File: src/rtl/fetch_stage.sv
// fetch_stage: PC, redirect/halt control and IF/ID register for the 5-stage MIPS core
module fetch_stage #(
  parameter logic [31:0] RESET_PC  = 32'h0000_0000,
  parameter logic [31:0] NOP_INSTR = 32'h0000_0000
) (
  input  logic        clk,
  input  logic        reset,
  output logic [31:0] imem_addr,
  input  logic [31:0] imem_rdata,
  input  logic        stallF,
  input  logic        stallD,
  input  logic        pcsrcD,
  input  logic        jumpD,
  input  logic        haltD,
  input  logic [31:0] pcbranchD,
  output logic [31:0] instrD,
  output logic [31:0] pcplus4D,
  output logic        validD,
  output logic        halted,
  output logic [31:0] fetch_count
);
  typedef enum logic {RUN, HALTED} state_t;
  state_t state, state_n;
  logic [31:0] pc_f, pc_n, pcplus4_f, jump_target, instr_n, pcplus4_n, count_n;
  logic valid_n, eff, eff_halt, eff_jump, eff_branch;
  assign imem_addr = pc_f;
  assign pcplus4_f = pc_f + 32'd4;
  assign jump_target = {pcplus4D[31:28], instrD[25:0], 2'b00};
  assign eff = validD & ~stallD;
  assign eff_halt = eff & haltD;
  assign eff_jump = eff & jumpD;
  assign eff_branch = eff & pcsrcD;
  assign halted = state == HALTED;
  always_comb begin
    state_n = state;
    pc_n = pc_f;
    instr_n = instrD;
    pcplus4_n = pcplus4D;
    valid_n = validD;
    count_n = fetch_count;
    if (state == RUN) begin
      if (eff_halt | eff_jump | eff_branch) begin
        instr_n = NOP_INSTR;
        pcplus4_n = '0;
        valid_n = 1'b0;
      end
      if (eff_halt)
        state_n = HALTED;
      else if (eff_jump | eff_branch)
        pc_n = eff_jump ? jump_target : pcbranchD;
      else begin
        pc_n = stallF ? pc_f : pcplus4_f;
        if (!stallD) begin
          instr_n = imem_rdata;
          pcplus4_n = pcplus4_f;
          valid_n = 1'b1;
          count_n = fetch_count + 32'd1;
        end
      end
    end
  end
  always_ff @(posedge clk) begin
    if (reset) begin
      state <= RUN;
      pc_f <= RESET_PC;
      instrD <= NOP_INSTR;
      pcplus4D <= '0;
      validD <= 1'b0;
      fetch_count <= '0;
    end else begin
      state <= state_n;
      pc_f <= pc_n;
      instrD <= instr_n;
      pcplus4D <= pcplus4_n;
      validD <= valid_n;
      fetch_count <= count_n;
    end
  end
endmodule
File: config.mk
export PLATFORM = ihp-sg13g2
export DESIGN_NAME = fetch_stage
export DESIGN_NICKNAME = d
export VERILOG_FILES = /design/src/rtl/fetch_stage.sv
export SDC_FILE = /design/constraint.sdc
export NUM_CORES = 1
export LEC_CHECK = 0
export BUFFER_PORTS_ARGS = -buffer_cell sg13g2_buf_1
export CORE_ASPECT_RATIO = 1.4
export CORE_MARGIN = 22
export CORE_UTILIZATION = 40
export DETAILED_ROUTE_END_ITERATION = 10
export PLACE_DENSITY_LB_ADDON = 0.05
export SETUP_SLACK_MARGIN = 0.05
export SYNTH_ARGS = -nofsm -noshare
export SYNTH_HDL_FRONTEND = slang
export SYNTH_SLANG_ARGS = --single-unit
File: constraint.sdc
create_clock -name clk -period 2.42 [get_ports clk]
set_clock_uncertainty 0.2 [all_clocks]
set_input_delay 0.242 -clock clk [delete_from_list [all_inputs] [get_ports clk]]
set_output_delay 0.242 -clock clk [all_outputs]
set_load 0.02 [all_outputs]
=== Yosys cells after proc, flatten, opt, wreduce, memory -nomap -nowiden ===
Index checks and enable logic that the tools add are counted.
W data, S select, Z words.

* Register bits: 130
* Bits in latches: 0
* Memory bits (writable): 0
* Bits in read-only memories: 0
* Input bits: 71
* Output and inout port bits: 130
* Logic and storage cells: 39
* Memories: 0

* Add/sub/neg operators: 2
* $mul: 0
* Divide/modulo/power cells: 0
* $lt $le $gt $ge: 0
* Equal/unequal tests: 1
* Shift operators: 0
* Muxes and demuxes: 17
* Bitwise logic cells: 11
* Reductions and logical operators: 2

{| class="wikitable"
|+ Operator list
! operator !! count
|-
| $mux W32 || 11
|-
| $add A32 B1 Y32 const B || 1
|-
| $add A32 B3 Y32 const B || 1
|-
| $mux W1 || 6
|-
| $and A1 B1 Y1 || 4
|-
| $not A1 Y1 || 4
|-
| $reduce_and A4 Y1 || 1
|-
| $or A1 B1 Y1 || 3
|-
| $reduce_and A3 Y1 || 1
|-
| $ne A2 B1 Y1 const B || 1
|}

=== Depth between registers and ports, before layout ===
Gate-level depths: netlist of the first run.

* Depth in word-level cells: 9
* Gate-level depth with buffers: 9
* Gate-level depth less buffers: 6

=== Worst setup path after synthesis of the first run ===
Ideal clock, no wire load.

* Path kind: reg2reg
* From: register pc_f[6], in the netlist imem_addr[6]
* To: register pc_f[29], in the netlist imem_addr[29]
* Setup time: 0.138 ns
* Data arrival time: 1.445 ns
* Required time: 2.082 ns
* Setup slack: 0.636 ns
* Stages on the path, launching flop included: 10
* Path buffers: 3
* Period minus slack after synthesis: 1.784 ns
* Cell sequence: dfrbpq_1 > buf_8 > nand4_1 > buf_4 > or3_1 > buf_4 > nor4_2 > and4_1 > o21ai_1 > a221oi_1

* Longest elaborated chain between the ends: 3

{| class="wikitable"
|+ RTL lines
! what !! line !! RTL
|-
| start: declaration || 24 || <nowiki>logic [31:0] pc_f, pc_n, pcplus4_f, jump_target, instr_n, pcplus4_n, count_n;</nowiki>
|-
| start signal: assignment || 72 || <nowiki>pc_f <= pc_n;</nowiki>
|-
| $add A32 B3 Y32 || 27 || <nowiki>assign pcplus4_f = pc_f + 32'd4;</nowiki>
|-
| $mux W32 || 52 || <nowiki>pc_n = stallF ? pc_f : pcplus4_f;</nowiki>
|-
| $mux W32 || 49 || <nowiki>else if (eff_jump | eff_branch)</nowiki>
|}

Every way passes these cells. The select of a mux whose other input is x is not followed.
A chain may end at the register's enable or synchronous reset.

=== Worst setup path after layout of the first run ===
* From: register pc_f[3], in the netlist imem_addr[3]
* To: register pc_f[14], in the netlist imem_addr[14]

Same word-level chain as after synthesis.

==> flow_summary.ini, run 1 <==
[status]
outcome = finished, violations left
violations = max-fanout violations

[pwr]
power_density_nw_per_um2 = 359.0
ir_drop_mv = 6.807
leakage_nw = 970.4
total_power_mw = 6.242

[drt]
drt_iter0_markers = 309
wl_metal3_mm = 15.47
remaining_drc_errors = 0
wl_per_cell_um = 28.04
ant_nets = 0
routed_wl_mm = 34.12
metal2_length_mm = 17.65
vias_per_cell = 5.552
vias = 6757
wl_metal4_um = 994
first_pass_iters = 4

[setup_path]
cp_data_arrival_time_ns = 2.21
r2r-end = imem_addr[14]
critPathMaxFanout = 8
path_class = flip-flop to flip-flop
r2r_slack_ns = 0.27
r2r_start = imem_addr[3]
crit_required_ns = 2.47
end_kind = flip-flop
startpoint_type = flip-flop
reg2reg_depth = 9

[synth]
yosysWarningCount = 1
synth-seq-area-share_pct = 49.64
yosysUniqueCellTypes = 34
syn_inst = 791
ys_seq_elements = 130
syn_area_um2 = 12830
synth_area_per_cell_um2 = 16.22

[die]
start_util_pct = 40.82
rows = 55
fp.dieW_um = 195.4
die-area_um2 = 50000
n_tap_cell = 0
coreArea_um2 = 31430
die-height_um = 255.9
ios = 201

[timing]
hold_viol_final = 0
finalSetupViolCount = 0
period_share_pct = 89.04
maxSlewViolCount = 0
maxSlewHeadroom_pct = 82.54
drv_fanout = 1
rsz0062_at_grt = no
setup_ws_ns = 0.2653
max_freq_mhz = 464.1
fin_setup_tns_ns = 0
final.min_clock_period_ns = 2.155
tightest_slew_ns = 0.4377

[clock_tree]
clock-sinks = 130
clk_latency_ns = 0.38
cts_resized = 0
numCtsBuffers = 49
htree_num_levels = 5
cts_setup_buffers = 0
path_clk_slew_ns = 0.02
clock_path_buffers = 3
cts_root_buf = buf_8
cts_tree = done

[cells_and_area]
final_util_pct = 55.31
antenna_cells = 0
drive_gt1_share_pct = 5.094
fin_nets = 1288
area_growth_pct = 35.51
fillers = 1788

[global_routing]
use_metal3_pct = 14.51
grt_pass1_wl_mm = 51.46
gr-total-overflow = 0
grt_usage_pct = 9.221
grtUsagemetal2_pct = 23.30
grtUsagemetal4_pct = 0.1252
grt_pass1_vias = 7055
antenna_found_initial = 0
grt_max_degree = 17
grt_busiest_layer = Metal2

[hold_path]
min_to = imem_addr[23]
whs_path_depth = 5
min-delay-start = pcbranchD[23]
min_path_type = input port to flip-flop

[job]
cap_violations = 0

[placement]
portBuffers = 200
place.gp.congestion = 0.5634
dp_hpwl_mm = 26.93
dp_worst_setup_slack_ns = 0.4315
## per-layer routing
metal | up-vias | part of all wire, %
Metal5 | - | 0
Metal4 | 0 | 2.9
Metal1 | 3564 | -
Metal3 | 97 | 45
Metal2 | 3096 | 52
## state kept, by name, summed over array words and instances (netlist names)
name         flops
fetch_count     32
imem_addr       32
instrD          32
pcplus4D        32
halted           1
validD           1
## report_power, final
part | internal (mW) | total (mW) | switching [mW]
clock network | 1.96 | 2.78 | 0.819
registers | 2.99 | 3.04 | 0.0464
logic | 0.167 | 0.422 | 0.255
total | 5.12 | 6.24 | 1.12
## critical path: stages, from the launching register on
cell,delay (ns)
dfrbpq_1,0.29
nand3_1,0.16
buf_1,0.15
or2_1,0.23
buf_1,0.14
nor2_1,0.09
xnor2_1,0.14
o21ai_1,0.08
a221oi_1,0.15
dlygate4sd3_1,0.40
## worst max path at each step
| stage | slack, ns | to | from | cells after the start |
|---|---|---|---|---|
| finish | 0.27 | imem_addr[14] | imem_addr[3] | 9 |
| global route | 0.06 | imem_addr[14] | imem_addr[3] | 9 |
| CTS | 0.31 | imem_addr[14] | imem_addr[3] | 9 |
| detailed placement | 0.43 | imem_addr[5] | stallD | 9 |
| global placement | 0.49 | imem_addr[5] | stallD | 9 |
| floorplan | 0.64 | imem_addr[29] | imem_addr[6] | 9 |
## synth_stat cells, drive strengths merged
cell type | number | area share [%]
or2 | 7 | 0.49
nand2b | 9 | 0.64
nor3 | 27 | 2.0
o21ai | 65 | 4.6
nor2b | 9 | 0.64
dfrbpq | 130 | 50
nand3b | 8 | 0.79
or4 | 2 | 0.23
nor2 | 96 | 5.4
and2 | 9 | 0.64
a22oi | 50 | 4.2
nand3 | 22 | 1.6
a21oi | 45 | 3.2
xor2 | 27 | 3.1
a221oi | 9 | 1.0
and4 | 5 | 0.57
xnor2 | 27 | 3.1
inv | 18 | 0.76
tiehi | 1 | 0.057
nor4 | 9 | 1.0
buf | 82 | 6.0
and3 | 5 | 0.49
or3 | 6 | 0.59
nand4 | 25 | 2.1
mux2 | 12 | 1.7
nand2 | 72 | 4.1
a21o | 14 | 1.4
## repair_timing
item                                    CTS  global route
endpoints found under the setup margin    0             0
hold buffers                             52             0
endpoints found under the hold margin    49             0
## layout by cell type (no fill, tap or decap), drive strengths merged
master / Yosys / layout
o21ai: 65 / 65
or2: 7 / 7
inv: 18 / 20
nand3: 22 / 22
and4: 5 / 5
nor3: 27 / 27
nand2: 72 / 72
xor2: 27 / 27
and2: 9 / 9
nand3b: 8 / 8
buf: 82 / 325
xnor2: 27 / 27
nor2b: 9 / 9
or3: 6 / 6
nand4: 25 / 25
a221oi: 9 / 9
a21oi: 45 / 45
nor2: 96 / 96
dfrbpq: 130 / 130
a21o: 14 / 14
mux2: 12 / 12
nand2b: 9 / 9
tiehi: 1 / 130
nor4: 9 / 9
or4: 2 / 2
dlygate4sd3: 0 / 52
and3: 5 / 5
a22oi: 50 / 50
## cell type report
class | instances | area (um^2) | share of cell area [%]
tie cells | 130 | 943.5 | 5.426
clock buffers | 49 | 1504 | 8.651
repair buffers | 328 | 2876 | 16.54
inverters | 18 | 97.98 | 0.5635
clock inverters | 2 | 10.89 | 0.06261
multi-input cells | 560 | 5587 | 32.13
flip-flops and latches | 130 | 6369 | 36.63
## through the flow
stage	cells	hold slack [ns]	cell area (um^2)
3_3_place_gp	1114	0.07021	15020
5_1_grt	1217	0.01122	17390
6_report	1217	0.01648	17390
3_5_place_dp	1114	0.07593	15020
4_1_cts	1217	0.005188	17390
2_1_floorplan	920	0.1219	13770
## logic make-up (layout without fill, tap and decap cells)
| family | Yosys count | in the layout | share of synthesized area, % |
|---|---|---|---|
| flip-flops | 130 | 130 | 49.64 |
| other | 1 | 130 | 0.05657 |
| buffers and inverters | 100 | 397 | 6.774 |
| AO/OA/AOI/OAI | 183 | 183 | 14.45 |
| XOR/XNOR | 54 | 54 | 6.109 |
| multiplexers | 12 | 12 | 1.697 |
| AND/OR/NAND/NOR | 311 | 311 | 21.27 |
No activity file was read; power rests on OpenSTA's default activity.
==> run 2, diff against run 1 <==
SLEW_MARGIN = 5   (was not set)
clock period = 1.75 ns   (was 2.42 ns; I/O delays follow)
==> run 2 against run 1 <==
Effect of this change:
- critical endpoint is now imem_addr[27]
- flip-flop and latch count stayed put
- critical path depth is 2 lower
- highest routed layer unchanged
- global-route usage is 0.23 points higher
- sequential share of layout area is 1.6 points lower
- combinational power is 55% higher
- worst hold slack better by 0.0075 ns
- total power is 39% higher
- fmax is 33% higher
- cell count is 6.3% higher
- setup slack worse by 0.14 ns
- sequential power is 38% higher
- the flow still finishes with violations (max-fanout violations)
==> flow_summary.ini, run 2 (synthesis gave the netlist of run 1 again) <==
[timing]
finalSetupViolCount = 0
holdWs_ns = 0.02396
fin_setup_tns_ns = 0
drv_fanout = 1
rsz0062_at_grt = yes
max_freq_mhz = 614.9
final.min_clock_period_ns = 1.626
setup_ws_ns = 0.1238
hold_viol_final = 0
period_share_pct = 92.92
tightest_slew_ns = 0.3024
maxSlewViolCount = 0
maxSlewHeadroom_pct = 87.94

[pwr]
total_power_mw = 8.700
leakage_nw = 921.1
ir_drop_mv = 9.203
power_density_nw_per_um2 = 476.8

[setup_path]
cpPeakStageDelay_ns = 0.24
worstPathCellList = and3_1 > nand3_1 > nor4_2 > buf_4 > nand2_2 > a21o_1 > a221oi_1
end_kind = flip-flop
critPathMaxFanout = 7
path_class = flip-flop to flip-flop
startpoint_type = flip-flop
crit_required_ns = 1.78
path_buf_inv = 1
critical_path.top_delay_family = simple AND/OR/NAND/NOR gates
crit_path_top_delay_cell = dfrbpq_1
cp_data_arrival_time_ns = 1.65

[clock_tree]
cts_tree = done
numCtsBuffers = 49
path_clk_slew_ns = 0.02
clock_path_buffers = 3
clock-sinks = 130
htree_num_levels = 5
cts_root_buf = buf_8
clk_latency_ns = 0.37

[global_routing]
grt_usage_pct = 9.447
grt_pass1_wl_mm = 53.01
antenna_found_initial = 0
grt_pass1_vias = 7285
gr-total-overflow = 0
grt_max_degree = 17

[drt]
routed_wl_mm = 35.17
remaining_drc_errors = 0
drt_iter0_markers = 343
first_pass_iters = 4
vias = 7055
wl_per_cell_um = 27.18
vias_per_cell = 5.452
ant_nets = 0

[die]
die-height_um = 255.9
die-area_um2 = 50000
fp.dieW_um = 195.4
start_util_pct = 40.82
ios = 201
n_tap_cell = 0
rows = 55
coreArea_um2 = 31430

[cells_and_area]
drive_gt1_share_pct = 8.423
layout_common_cells = 309 x buf_1, 130 x tiehi, 121 x dfrbpq_1
regArea_um2 = 6385
layout_commonest_cell = buf_1
area_growth_pct = 42.19
final_util_pct = 58.04
fin_nets = 1361
fillers = 1801
multiInputGateArea_um2 = 5639
stdcell_count = 1294
antenna_cells = 0
final_cell_area_um2 = 18250

[status]
outcome = finished, violations left
violations = max-fanout violations

[placement]
portBuffers = 200
dp_worst_setup_slack_ns = 0.04609
place.gp.congestion = 0.5626
placedCellCount = 1166
place_area_um2 = 15550
dp_hpwl_mm = 27.88

[hold_path]
min_path_type = input port to flip-flop

[job]
cap_violations = 0
run 2: routing by layer:
metal	GRT usage, %	wire [um]	vias to the layer above
Metal5	0	0	-
Metal4	0.07157	1244	0
Metal3	14.34	15160	187
Metal2	24.60	18770	3153
Metal1	-	-	3715
run 2: worst reg2reg max path, stage by stage, from the launching register on:
cell,delay (ns)
dfrbpq_1,0.24
and3_1,0.18
nand3_1,0.17
nor4_2,0.19
buf_4,0.17
nand2_2,0.08
a21o_1,0.12
a221oi_1,0.14
run 2: path summary, 6_finish.rpt:
path | start | endpoint | slack, ns | cells past startpoint
setup / recovery | imem_addr[19] | imem_addr[27] | 0.12 | 7
hold / removal | pcbranchD[16] | imem_addr[16] | 0.02 | 4
setup reg to reg | imem_addr[19] | imem_addr[27] | 0.12 | 7
hold reg to reg | pcplus4D[23] | pcplus4D[23] | 0.08 | 2
run 2: area by class of cell:
cell class | count | area share, %
sequential | 130 | 34.99
multi-input combinational | 560 | 30.91
timing repair buffer | 401 | 19.93
clock buffer | 53 | 8.403
tie | 130 | 5.171
inverter | 18 | 0.5370
clock inverter | 2 | 0.05967
run 2: timing repair:
action,CTS,global route
hold buffers,61,0
setup buffers,0,12
gates resized for setup,0,16
endpoints found under the hold margin,59,0
endpoints found under the setup margin,0,43
run 2: where the power goes:
part           internal, mW  switching [mW]  total (mW)
clock                  2.73            1.12        3.86
combinational         0.269           0.385       0.653
sequential             4.14          0.0483        4.19
==> run 3, diff against run 2 <==
CORE_ASPECT_RATIO = not set   (was 1.4)
==> run 3 against run 2 <==
Effect of this change:
- the run still ends with max-fanout violations unresolved
- count of clock-buffer cells in the layout is 1 higher
- design area rose by 0.23%
- worst hold slack worse by 0.021 ns
- largest cell class unchanged
- largest power group unchanged
==> flow_summary.ini, run 3 (synthesis gave the netlist of run 1 again) <==
[status]
outcome = finished, violations left
violations = max-fanout violations

[drt]
routed_wl_mm = 35.35
ant_nets = 0
wl_per_cell_um = 27.13
wl_metal4_um = 870
vias_per_cell = 5.460
first_pass_iters = 5
remaining_drc_errors = 0
vias = 7115
drt_iter0_markers = 274
metal2_length_mm = 18.36
wl_metal3_mm = 16.10

[setup_path]
path_buf_inv = 2
worstPathCellList = nand4_1 > or4_1 > nor4_2 > buf_8 > nand4_1 > buf_1 > xnor2_1 > nor2_1
critPathMaxFanout = 7
crit_path_top_delay_cell = or4_1
path_class = flip-flop to flip-flop
end_kind = flip-flop
cp_data_arrival_time_ns = 1.68
cpPeakStageDelay_ns = 0.22
crit_top_cell = nand4_1
critical_path.top_delay_family = simple AND/OR/NAND/NOR gates
crit_required_ns = 1.79
startpoint_type = flip-flop

[clock_tree]
numCtsBuffers = 49
path_clk_slew_ns = 0.03
cts_root_buf = buf_8
clock_path_buffers = 3
clock-sinks = 130
cts_tree = done
htree_num_levels = 5
clk_latency_ns = 0.37

[cells_and_area]
final_cell_area_um2 = 18290
antenna_cells = 0
stdcell_count = 1303
layout_common_cells = 318 x buf_1, 130 x tiehi, 116 x dfrbpq_1
drive_gt1_share_pct = 8.672
layout_commonest_cell = buf_1
fin_nets = 1369
area_growth_pct = 42.52
final_util_pct = 57.65
multiInputGateArea_um2 = 5628
regArea_um2 = 6394
fillers = 1787

[die]
coreArea_um2 = 31720
start_util_pct = 40.45
die-height_um = 223.1
n_tap_cell = 0
ios = 201
fp.dieW_um = 223.1
rows = 47
die-area_um2 = 49780

[timing]
setup_ws_ns = 0.1145
tightest_slew_ns = 0.3127
fin_setup_tns_ns = 0
period_share_pct = 93.46
maxSlewHeadroom_pct = 87.53
finalSetupViolCount = 0
final.min_clock_period_ns = 1.636
rsz0062_at_grt = yes
max_freq_mhz = 611.4
maxSlewViolCount = 0
drv_fanout = 1
hold_viol_final = 0

[hold_path]
min_path_type = input port to flip-flop

[placement]
place_area_um2 = 15570
place.gp.congestion = 0.5589
portBuffers = 200
dp_worst_setup_slack_ns = -0.01122
placedCellCount = 1175
dp_hpwl_mm = 27.81

[job]
cap_violations = 0

[pwr]
leakage_nw = 939.4
p_seq_share_pct = 48.1
switching_share_pct = 18.00
power_density_nw_per_um2 = 477.3
p_switching_mw = 1.572
pwr-share-comb_pct = 7.5
power_frac_clock_pct = 44.4
power.internal_mw = 7.156
ir_drop_mv = 9.263

[global_routing]
antenna_found_initial = 0
gr-total-overflow = 0
grt_max_degree = 17
grt_pass1_wl_mm = 52.74
grt_usage_pct = 9.536
grt_pass1_vias = 7412
## run 3: cell types whose count changed in the layout (fill, tap and decap cells not counted), moves of 2 or more
cell,previous run,this run
dfrbpq_1,121,116
buf_2,25,27
buf_1,309,318
dfrbpq_2,9,14
## run 3: per-layer routing
| metal | vias up | track usage [%] | share of wire, % |
|---|---|---|---|
| Metal3 | 144 | 15.59 | 46 |
| Metal1 | 3741 | - | - |
| Metal5 | - | 0 | 0.037 |
| Metal2 | 3226 | 23.33 | 52 |
| Metal4 | 4 | 0.06325 | 2.5 |
## run 3: layout make-up
type	instances	area share, %
clock buffers	54	8.423
clock inverters	2	0.05953
inverters	18	0.5358
multi-input cells	560	30.78
flip-flops and latches	130	34.96
tie cells	130	5.159
repair buffers	409	20.08
## run 3: power groups by stage
stage / combinational [mW] / sequential (mW) / clock [mW]
after floorplan: 0.293 / 4.26 / 0
after global placement: 0.561 / 4.22 / 0
after detailed placement: 0.561 / 4.23 / 0
after CTS: 0.647 / 4.19 / 3.92
after global routing: 0.726 / 4.20 / 4.09
final: 0.656 / 4.19 / 3.88
## run 3: what timing repair did
item / 4_1_cts / 5_1_grt
hold buffers: 60 / 0
endpoints found under the hold margin: 59 / 0
setup buffers: 0 / 12
endpoints found under the setup margin: 1 / 35
pin swaps: 1 / 18
resized for setup: 0 / 28
## run 3: path summary, 6_finish.rpt
check	start	endpoint	slack [ns]	cells after the start
max	fetch_count[7]	fetch_count[30]	0.11	8
min	pcbranchD[7]	imem_addr[7]	0.003	5
max reg2reg	fetch_count[7]	fetch_count[30]	0.11	8
min reg2reg	pcplus4D[25]	pcplus4D[25]	0.08	2
## run 3: tightest hold or removal path, delay by kind of cell
kind            cells  cell delay [ns]
compound gates      3             0.23
simple gates        1             0.06
buf+inv             1             0.05
## run 3: metrics by stage
stage,total power [mW],hold WS (ns)
6_report,8.729,0.003379
5_1_grt,9.019,0.02142
4_1_cts,8.764,0.002850
3_5_place_dp,4.787,0.07484
3_3_place_gp,4.786,0.06996
2_1_floorplan,4.552,0.07904
